$ cat config.mk
export PLATFORM = ihp-sg13g2
export DESIGN_NAME = puf_measure_ctrl_flat
export DESIGN_NICKNAME = d
export VERILOG_FILES = /design/src/rtl/puf_pkg.sv /design/src/rtl/puf_measure_ctrl_if.sv /design/src/rtl/puf_bit_compare.sv /design/src/rtl/puf_measure_ctrl.sv /design/src/flat_wrapper.sv
export SDC_FILE = /design/constraint.sdc
export NUM_CORES = 1
export LEC_CHECK = 0
export BUFFER_PORTS_ARGS = -buffer_cell sg13g2_buf_2
export CAP_MARGIN = 15
export CORE_MARGIN = 20
export CORE_UTILIZATION = 25
export CTS_BUF_LIST = sg13g2_buf_16
export DETAILED_ROUTE_END_ITERATION = 7
export MAX_ROUTING_LAYER = Metal4
export SLEW_MARGIN = 30
export SYNTH_ARGS = -nofsm -noshare
export SYNTH_HDL_FRONTEND = slang
export SYNTH_SLANG_ARGS = --single-unit
$ cat constraint.sdc
create_clock -name CLK -period 1.55 [get_ports CLK]
set_input_delay 0.3875 -clock CLK [delete_from_list [all_inputs] [get_ports CLK]]
set_output_delay 0.3875 -clock CLK [all_outputs]
set_load 0.005 [all_outputs]
$ cat src/rtl/puf_pkg.sv
// puf_pkg: shared types and defaults for the RO-PUF measurement sequencer.
package puf_pkg;
  typedef enum logic [2:0] {IDLE, CLEAR, WINDOW, SETTLE, COMPARE, DONE} state_e;
  localparam int RESP_BITS_DEF = 8;
  localparam int CNT_W_DEF = 16;
  localparam int RO_PAIRS = RESP_BITS_DEF;
endpackage

$ cat src/rtl/puf_measure_ctrl_if.sv
// puf_measure_ctrl_if: host, window-timer and RO-counter signals of the sequencer.
interface puf_measure_ctrl_if #(
  parameter int RESP_BITS = 8,
  parameter int IDX_W = 3,
  parameter int CNT_W = 16
);
  logic start;
  logic tmr_stop;
  logic [CNT_W-1:0] ro_cnt_a;
  logic [CNT_W-1:0] ro_cnt_b;
  logic tmr_sclr;
  logic tmr_ce;
  logic ro_clr;
  logic ro_en;
  logic [IDX_W-1:0] pair_sel;
  logic busy;
  logic done;
  logic err;
  logic [IDX_W:0] tie_cnt;
  logic [RESP_BITS-1:0] response;
  modport master (
    input start, tmr_stop, ro_cnt_a, ro_cnt_b,
    output tmr_sclr, tmr_ce, ro_clr, ro_en, pair_sel, busy, done, err, tie_cnt, response
  );
  modport slave (
    output start, tmr_stop, ro_cnt_a, ro_cnt_b,
    input tmr_sclr, tmr_ce, ro_clr, ro_en, pair_sel, busy, done, err, tie_cnt, response
  );
endinterface

$ cat src/rtl/puf_bit_compare.sv
// puf_bit_compare: unsigned RO count compare yielding the response bit and a tie flag.
module puf_bit_compare #(
  parameter int CNT_W = 16
) (
  input  logic [CNT_W-1:0] a_i,
  input  logic [CNT_W-1:0] b_i,
  output logic             bit_o,
  output logic             tie_o
);
  assign bit_o = a_i > b_i;
  assign tie_o = a_i == b_i;
endmodule

$ cat src/rtl/puf_measure_ctrl.sv
// puf_measure_ctrl: sequences clear/window/settle/compare per RO pair to build the PUF response.
module puf_measure_ctrl
  import puf_pkg::*;
#(
  parameter int RESP_BITS = RESP_BITS_DEF,
  parameter int IDX_W = 3,
  parameter int CNT_W = CNT_W_DEF,
  parameter int SETTLE_CYC = 2,
  parameter int WDOG_CYC = 64
) (
  input logic CLK,
  input logic SCLR,
  puf_measure_ctrl_if.master bus
);
  localparam logic [IDX_W-1:0] LAST_IDX = IDX_W'(RESP_BITS - 1);
  localparam logic [7:0] WDOG_LAST = 8'(WDOG_CYC - 1);
  localparam logic [3:0] SETTLE_LAST = 4'(SETTLE_CYC - 1);
  localparam logic [IDX_W:0] TIE_MAX = (IDX_W + 1)'(RESP_BITS);

  state_e state_q, state_d;
  logic [IDX_W-1:0] idx_q, idx_d;
  logic [7:0] wdog_q, wdog_d;
  logic [3:0] settle_q, settle_d;
  logic [RESP_BITS-1:0] resp_q, resp_d;
  logic [IDX_W:0] tie_q, tie_d;
  logic err_q, err_d;
  logic sclr_q, clr_q, ce_q, en_q, busy_q, done_q;
  logic cmp_bit, cmp_tie;

  puf_bit_compare #(.CNT_W(CNT_W)) u_cmp (
    .a_i  (bus.ro_cnt_a),
    .b_i  (bus.ro_cnt_b),
    .bit_o(cmp_bit),
    .tie_o(cmp_tie)
  );

  always_comb begin
    state_d = state_q;
    idx_d = idx_q;
    wdog_d = wdog_q;
    settle_d = settle_q;
    resp_d = resp_q;
    tie_d = tie_q;
    err_d = err_q;
    case (state_q)
      IDLE: if (bus.start) begin
        state_d = CLEAR;
        idx_d = '0;
        resp_d = '0;
        tie_d = '0;
        err_d = 1'b0;
      end
      CLEAR: begin
        state_d = WINDOW;
        wdog_d = '0;
      end
      // tmr_stop has priority over a watchdog expiry in the same cycle
      WINDOW: if (bus.tmr_stop) begin
        state_d = SETTLE;
        settle_d = '0;
      end else if (wdog_q == WDOG_LAST) begin
        state_d = DONE;
        err_d = 1'b1;
      end else wdog_d = wdog_q + 8'd1;
      SETTLE: if (settle_q == SETTLE_LAST) state_d = COMPARE;
        else settle_d = settle_q + 4'd1;
      COMPARE: begin
        resp_d[idx_q] = cmp_bit;
        tie_d = (cmp_tie && tie_q != TIE_MAX) ? tie_q + 1'b1 : tie_q;
        state_d = (idx_q == LAST_IDX) ? DONE : CLEAR;
        idx_d = (idx_q == LAST_IDX) ? idx_q : idx_q + 1'b1;
      end
      DONE: state_d = IDLE;
      default: state_d = IDLE;
    endcase
  end

  // Handshake outputs are registered from the next state so they line up with it
  always_ff @(posedge CLK) begin
    if (SCLR) begin
      state_q <= IDLE;
      idx_q <= '0;
      wdog_q <= '0;
      settle_q <= '0;
      resp_q <= '0;
      tie_q <= '0;
      err_q <= 1'b0;
      sclr_q <= 1'b1;
      clr_q <= 1'b1;
      ce_q <= 1'b0;
      en_q <= 1'b0;
      busy_q <= 1'b0;
      done_q <= 1'b0;
    end else begin
      state_q <= state_d;
      idx_q <= idx_d;
      wdog_q <= wdog_d;
      settle_q <= settle_d;
      resp_q <= resp_d;
      tie_q <= tie_d;
      err_q <= err_d;
      sclr_q <= state_d inside {IDLE, CLEAR, DONE};
      clr_q <= state_d inside {IDLE, CLEAR, DONE};
      ce_q <= state_d == WINDOW;
      en_q <= state_d == WINDOW;
      busy_q <= state_d != IDLE;
      done_q <= state_d == DONE;
    end
  end

  assign bus.tmr_sclr = sclr_q;
  assign bus.ro_clr = clr_q;
  assign bus.tmr_ce = ce_q;
  assign bus.ro_en = en_q;
  assign bus.pair_sel = idx_q;
  assign bus.busy = busy_q;
  assign bus.done = done_q;
  assign bus.err = err_q;
  assign bus.tie_cnt = tie_q;
  assign bus.response = resp_q;
endmodule

$ cat src/flat_wrapper.sv
// flat-port wrapper written by rule: the top's interface ports become plain ports
module puf_measure_ctrl_flat import puf_pkg::*;
#(
  parameter int RESP_BITS = RESP_BITS_DEF,
  parameter int IDX_W = 3,
  parameter int CNT_W = CNT_W_DEF,
  parameter int SETTLE_CYC = 2,
  parameter int WDOG_CYC = 64
)
  (CLK, SCLR, bus_start, bus_tmr_stop, bus_ro_cnt_a, bus_ro_cnt_b, bus_tmr_sclr, bus_tmr_ce, bus_ro_clr, bus_ro_en, bus_pair_sel, bus_busy, bus_done, bus_err, bus_tie_cnt, bus_response);
  puf_measure_ctrl_if #(.RESP_BITS(RESP_BITS), .IDX_W(IDX_W), .CNT_W(CNT_W)) bus_i ();
  input logic CLK;
  input logic SCLR;
  input wire logic [$bits(bus_i.start)-1:0] bus_start;
  input wire logic [$bits(bus_i.tmr_stop)-1:0] bus_tmr_stop;
  input wire logic [$bits(bus_i.ro_cnt_a)-1:0] bus_ro_cnt_a;
  input wire logic [$bits(bus_i.ro_cnt_b)-1:0] bus_ro_cnt_b;
  output wire logic [$bits(bus_i.tmr_sclr)-1:0] bus_tmr_sclr;
  output wire logic [$bits(bus_i.tmr_ce)-1:0] bus_tmr_ce;
  output wire logic [$bits(bus_i.ro_clr)-1:0] bus_ro_clr;
  output wire logic [$bits(bus_i.ro_en)-1:0] bus_ro_en;
  output wire logic [$bits(bus_i.pair_sel)-1:0] bus_pair_sel;
  output wire logic [$bits(bus_i.busy)-1:0] bus_busy;
  output wire logic [$bits(bus_i.done)-1:0] bus_done;
  output wire logic [$bits(bus_i.err)-1:0] bus_err;
  output wire logic [$bits(bus_i.tie_cnt)-1:0] bus_tie_cnt;
  output wire logic [$bits(bus_i.response)-1:0] bus_response;
  assign bus_i.start = bus_start;
  assign bus_i.tmr_stop = bus_tmr_stop;
  assign bus_i.ro_cnt_a = bus_ro_cnt_a;
  assign bus_i.ro_cnt_b = bus_ro_cnt_b;
  assign bus_tmr_sclr = bus_i.tmr_sclr;
  assign bus_tmr_ce = bus_i.tmr_ce;
  assign bus_ro_clr = bus_i.ro_clr;
  assign bus_ro_en = bus_i.ro_en;
  assign bus_pair_sel = bus_i.pair_sel;
  assign bus_busy = bus_i.busy;
  assign bus_done = bus_i.done;
  assign bus_err = bus_i.err;
  assign bus_tie_cnt = bus_i.tie_cnt;
  assign bus_response = bus_i.response;
  puf_measure_ctrl #(.RESP_BITS(RESP_BITS), .IDX_W(IDX_W), .CNT_W(CNT_W), .SETTLE_CYC(SETTLE_CYC), .WDOG_CYC(WDOG_CYC)) u_core (.CLK(CLK), .SCLR(SCLR), .bus(bus_i));
endmodule
# [Word level (Yosys, flattened, before mapping)]
# Cells that the tools add are included.
[totals] regBits=35 inputBits=36 elab_cells=81
[op_classes] mux=27 n_eq_ne=20 addsub=4 magnitude_cmp=3 reduce_logical=16
[op_table] op="$pmux W8 S2" n=2
[op_table] op="$mux W8" n=3
[op_table] op="$mux W3" n=7
[op_table] op="$eq A16 B16 Y1" n=1
[op_table] op="$gt A16 B16 Y1" n=1
[op_table] op="$mux W4" n=4
[op_table] op="$pmux W4 S2" n=2
[op_table] op="$pmux W3 S5" n=1
[op_table] op="$ne A2 B2 Y1 const B" n=6
[op_table] op="$reduce_and A3 Y1" n=4
[op_table] op="$eq A3 B2 Y1 const B" n=3
[op_table] op="$eq A3 B3 Y1 const B" n=3
[op_table] op="$add A4 B1 Y4 const B" n=2
[op_table] op="$add A8 B1 Y8 const B" n=1
[op_table] op="$bwmux W8" n=1
[op_table] op="$eq A8 B6 Y1 const B" n=1
[op_table] op="$reduce_bool A2 Y1" n=4
[op_table] op="$eq A3 B1 Y1 const B" n=2
[op_table] op="$logic_not A3 Y1" n=2
[op_table] op="$pmux W3 S2" n=1
[op_table] op="$reduce_bool A3 Y1" n=2
[op_table] op="$eq A4 B1 Y1 const B" n=1
[op_table] op="$lt A3 B4 Y1 const B" n=1
[op_table] op="$mux W1" n=4
[op_table] op="other kinds (9)" n=11

# [Depth between registers and ports, before layout]
[depth] depth_word=6 depth_mapped=10 mapped_depth_nobuf=7

# [Modules after synthesis]
# From an unflattened synthesis, not the netlist that was laid out.
[unflattened] cells_unflattened=280 hier_area_um2=4087.7
[by_module_without_submodules] mod="puf_measure_ctrl" cells_per_inst=208 area_each_um2=3362.0 instances=1
[by_module_without_submodules] mod="puf_bit_compare" cells_per_inst=72 area_each_um2=725.7 instances=1

# [Worst setup path after synthesis]
# No wires, ideal clock.
[synth_path] kind="input -> register" start="input bus_ro_cnt_b[14]" end="register u_core.tie_q[0], in the netlist u_core.bus.tie_cnt[0]" n_path_buf=0 t_arrival_ns=1.314 path_slack_ns=0.114 required_time_ns=1.428 path_stages=7 setup_ns=0.122 cell_sequence="xnor2_1 -> nand4_1 -> nor4_2 -> nand4_1 -> o21ai_1 -> a21oi_1 -> mux2_1"
[synth_via] elab_chain_len=4
[synth_rtl] item="from (decl)" line_no="flat_wrapper.sv:17" text="input wire logic [$bits(bus_i.ro_cnt_b)-1:0] bus_ro_cnt_b;"
[synth_rtl] item="$eq A16 B16 Y1" line_no="puf_bit_compare.sv:11" text="assign tie_o = a_i == b_i;"
[synth_rtl] item="$logic_and A1 B1 Y1" line_no="puf_measure_ctrl.sv:69" text="tie_d = (cmp_tie && tie_q != TIE_MAX) ? tie_q + 1'b1 : tie_q;"
[synth_rtl] item="$ne A2 B1 Y1 (no line)"
[synth_rtl] item="$reduce_and A3 Y1 (no line)"
[synth_rtl] item="to (signal assigned)" line_no="puf_measure_ctrl.sv:100" text="tie_q <= tie_d;"
[synth_rtl] item="to (decl)" line_no="puf_measure_ctrl.sv:25" text="logic [IDX_W:0] tie_q, tie_d;"
# Every way passes these cells.
# A chain may end at the register's enable or synchronous reset.

# [Worst setup path in the final report]
[layout_path] start="input bus_ro_cnt_b[11]" end="register u_core.tie_q[0], in the netlist u_core.bus.tie_cnt[0]"
# The elaborated chain is that of the path after synthesis.

==> impl_results.md <==
* Max H-tree Level at 3
* Capturing point of the worst reg2reg path: u_core.bus.response[6]
* Synth Instances at 279
* Max layer used: Metal4
* Worst-Skew Late Latency at 0.16 ns
* Nets at 433
* Reg2Reg Depth at 6
* Setup TNS at 0 ns
* Tap Cells at 0
* Drt drc at 0
* Final min period at 1.49 ns
* Synth warnings at 1
* Worst path slowest cell: nand4_1
* Synth Area per Inst at 14.4 um2
* Max-slew headroom at 86.2%
* Max Slew Vio Count at 0
* Clock sinks at 35
* Crit-path cells: buf_2 > xnor2_1 > nand4_1 > nor4_2 > nand4_1 > o21ai_1 > a21oi_1 > mux2_1
* Pins over their fanout limit at 0
* First-pass iteration count of the detailed router at 4
* Root buf cell: buf_16
* Filler Cell Count at 1,023
* # port buffers at 57
* HPWL after DPL at 6960 um
* Initial Utilization at 26.3%
* Pin count of the biggest net entering global routing at 9
* Part of the power in registers at 47.3%
* Routed wl Metal4 at 63 um
* I/O Pins at 58
* Number of nets still failing antenna checks after routing at 0
* Setup bufs post-CTS at 0
* Peak VDD IR at 11,200 uV
* Psw at 0.471 mW
* TritonCTS Buffers at 9
* Combinational power share at 9.3%
* Syn Std Cell Area at 0.00401 mm2
* Setup Slack @ Placement at -0.109 ns
* Critical Path Source Type: input pin
* WP buf/inv at 1
* Status: finished, final reports clean
* Hold-critical path depth at 2
* Leak Pwr at 641 nW
* GRT Overall Usage at 5.80%
* Vias in the first global route at 2,180
* Share of cells above drive strength 1 at 19.0%
* Via/cell ratio at 5.27
* Site Rows at 32
* Antenna Cells at 0
* Post-synthesis sequential element count at 35
* Reg2reg start: u_core.state_q[1]
* RSZ-0062 raised after global routing: false
* Crit-path most repeated cell: nand4_1
* Sequential area share after synthesis at 42.8%
* Reg2reg setup slack at 0.26 ns
* CP arrival at 1.54 ns
* Max Cap Viol at 0
* DRT iter0 DRCs at 66
* Hold_sp: u_core.bus.err
* Gpl congestion at 0.735
* Crit path max-delay family: simple AND/OR/NAND/NOR gates
* Die Width at 167 um
* Final Hold Violating Endpoints at 0
* Metal2 wire length at 4300 um
* Hold Path Class: reg2reg
* WHS Endpoint: u_core.bus.err
* Critical Path RT at 1.59 ns
* Vias post-DR at 2,108
* Drt wl/cell at 21.0 um
* Overflow after GRT at 0
* Core Region at 0.0153 mm2
* CP max FO at 3
* CP endpoint kind: register
* Clock share of power at 43.4%
* Metal3 wire len at 4040 um
* CP max stage delay at 0.21 ns
* CTS tree: built
* Clk buf depth at 2
* Netlist cell types at 30
* Crit share post-route at 96.3%
* Die Height at 167 um
* Least-Margin Pin Slew at 0.345 ns
* Pwr dens at 499 mW/mm2
* Final setup vio count at 0
* CTS clock-pin slew for the worst setup and hold paths at 0.02 ns
* First-pass GRT wire length at 13,400 um
* Initial antenna violation count at 0
* Max Clock Skew at 0.00160 ns
* Internal power at 2.23 mW
* Die Area at 0.0278 mm2
* Final WL at 8400 um
* Syn-to-layout area delta at 34.8%
* WS Path Type: in2reg
* Switching part of the total power at 17.4%
* Util after Layout at 35.4%
* Fmax at 670 MHz
* Worst Slack Setup Final at 0.0571 ns
* Crit. path cell count at 8
-- stage by stage --
stage               instances  cell area (um2)  power (mW)  hold WS [ns]
floorplan                 313             4260        1.43         0.269
global placement          386             4890        1.52         0.287
detailed placement        386             4890        1.52         0.296
CTS                       400             5330        2.71         0.303
global route              400             5400        2.79         0.328
finish                    400             5400        2.70         0.295
-- cell type report --
class | instances | area, um2 | share of cell area (%)
clock buffer | 9 | 408 | 7.56
inverter | 17 | 94.3 | 1.75
timing repair buffer | 86 | 813 | 15.0
sequential | 35 | 1710 | 31.7
multi-input combinational | 213 | 2090 | 38.7
clock inverter | 5 | 27.2 | 0.504
tie | 35 | 254 | 4.70
-- sequential cells by signal, indices dropped and copies added, names as in the netlist --
signal,flops
u_core.bus.response,8
u_core.bus.err,1
u_core.bus.pair_sel,3
u_core.settle_q,4
u_core.bus.tmr_sclr,1
u_core.bus.busy,1
u_core.state_q,3
u_core.bus.done,1
u_core.wdog_q,8
u_core.bus.tmr_ce,1
u_core.bus.tie_cnt,4
-- how the worst max path moves through the flow --
| stage | startpoint | end | slack, ns |
|---|---|---|---|
| 6_report | bus_ro_cnt_b[11] | u_core.bus.tie_cnt[0] | 0.06 |
| 5_1_grt | bus_ro_cnt_b[13] | u_core.bus.tie_cnt[0] | 0.002 |
| 4_1_cts | bus_ro_cnt_b[7] | u_core.bus.tie_cnt[3] | 0.06 |
| 3_5_place_dp | bus_ro_cnt_b[7] | u_core.bus.tie_cnt[3] | -0.11 |
| 3_3_place_gp | bus_ro_cnt_b[14] | u_core.bus.tie_cnt[3] | -0.05 |
| 2_1_floorplan | bus_ro_cnt_b[14] | u_core.bus.tie_cnt[0] | 0.11 |
-- metal layers --
layer / GRT usage [%] / vias to the layer above
Metal1: - / 1185
Metal5: - / -
Metal4: 0 / 0
Metal2: 9.66 / 907
Metal3: 7.28 / 16
-- cells in the final DEF (no fill, tap or decap) --
cell type,Yosys,final
a221oi_1,3,3
dfrbpq_1,35,35
buf_2,2,55
xnor2_1,11,11
or2_1,3,3
or3_1,1,1
nand3_1,14,14
nor2b_1,19,19
and2_1,5,5
nand3b_1,2,2
nor3_1,6,5
o21ai_1,27,27
mux2_1,1,1
nor3_2,1,2
nor4_2,2,3
xor2_1,9,9
nand2b_1,16,16
buf_1,8,25
nand4_1,11,11
buf_4,3,1
a22oi_1,1,1
nor2_1,29,29
inv_2,1,1
nor4_1,5,4
buf_8,0,5
nand2_1,17,17
inv_1,16,21
tiehi,1,35
a21o_1,3,3
and4_1,1,1
buf_16,0,9
a21oi_1,26,26
-- synth_stat cells --
library cell  instances  area share (%)
nor2b_1              19             4.3
or2_1                 3            0.68
a21o_1                3            0.95
o21ai_1              27             6.1
dfrbpq_1             35              43
nor3_1                6             1.4
nand4_1              11             3.0
xor2_1                9             3.3
or3_1                 1            0.32
nor4_1                5             1.4
a22oi_1               1            0.27
nand2b_1             16             3.6
and2_1                5             1.1
xnor2_1              11             4.0
nand3_1              14             3.2
nand2_1              17             3.1
mux2_1                1            0.45
buf_2                 2            0.45
inv_1                16             2.2
tiehi                 1            0.18
buf_1                 8             1.4
and4_1                1            0.36
a221oi_1              3             1.1
nor2_1               29             5.2
a21oi_1              26             5.9
buf_4                 3             1.1
nor3_2                1            0.41
nor4_2                2             1.1
nand3b_1              2            0.63
inv_2                 1            0.18
-- cells by family (layout without fill, tap and decap cells) --
family	after synthesis	after routing	synth area share (%)
xor gates and xnor gates	20	20	7.24
DFF	35	35	42.8
AOI/OAI and AO/OA	60	60	14.3
and+or+nand+nor	132	132	29.7
muxes	1	1	0.452
buffers and inverters	30	117	5.34
other	1	35	0.181
-- worst min-delay path: stages, from the launching register on --
cell,delay [ns]
dfrbpq_1,0.18
a21oi_1,0.05
nor2b_1,0.03
-- timing repair --
| action | in CTS | in global routing |
|---|---|---|
| hold endpoints to repair | 0 | 0 |
| endpoints found under the setup margin | 0 | 2 |
| resized for setup | 0 | 6 |
| hold buffers | 0 | 0 |
-- power groups by stage --
| stage | Sequential, mW | Combinational [mW] | Clock, mW |
|---|---|---|---|
| global route | 1.28 | 0.280 | 1.23 |
| detailed placement | 1.28 | 0.239 | 0 |
| CTS | 1.27 | 0.240 | 1.19 |
| finish | 1.28 | 0.250 | 1.17 |
| global placement | 1.28 | 0.235 | 0 |
| floorplan | 1.28 | 0.146 | 0 |
No activity file was read; power rests on OpenSTA's default activity.
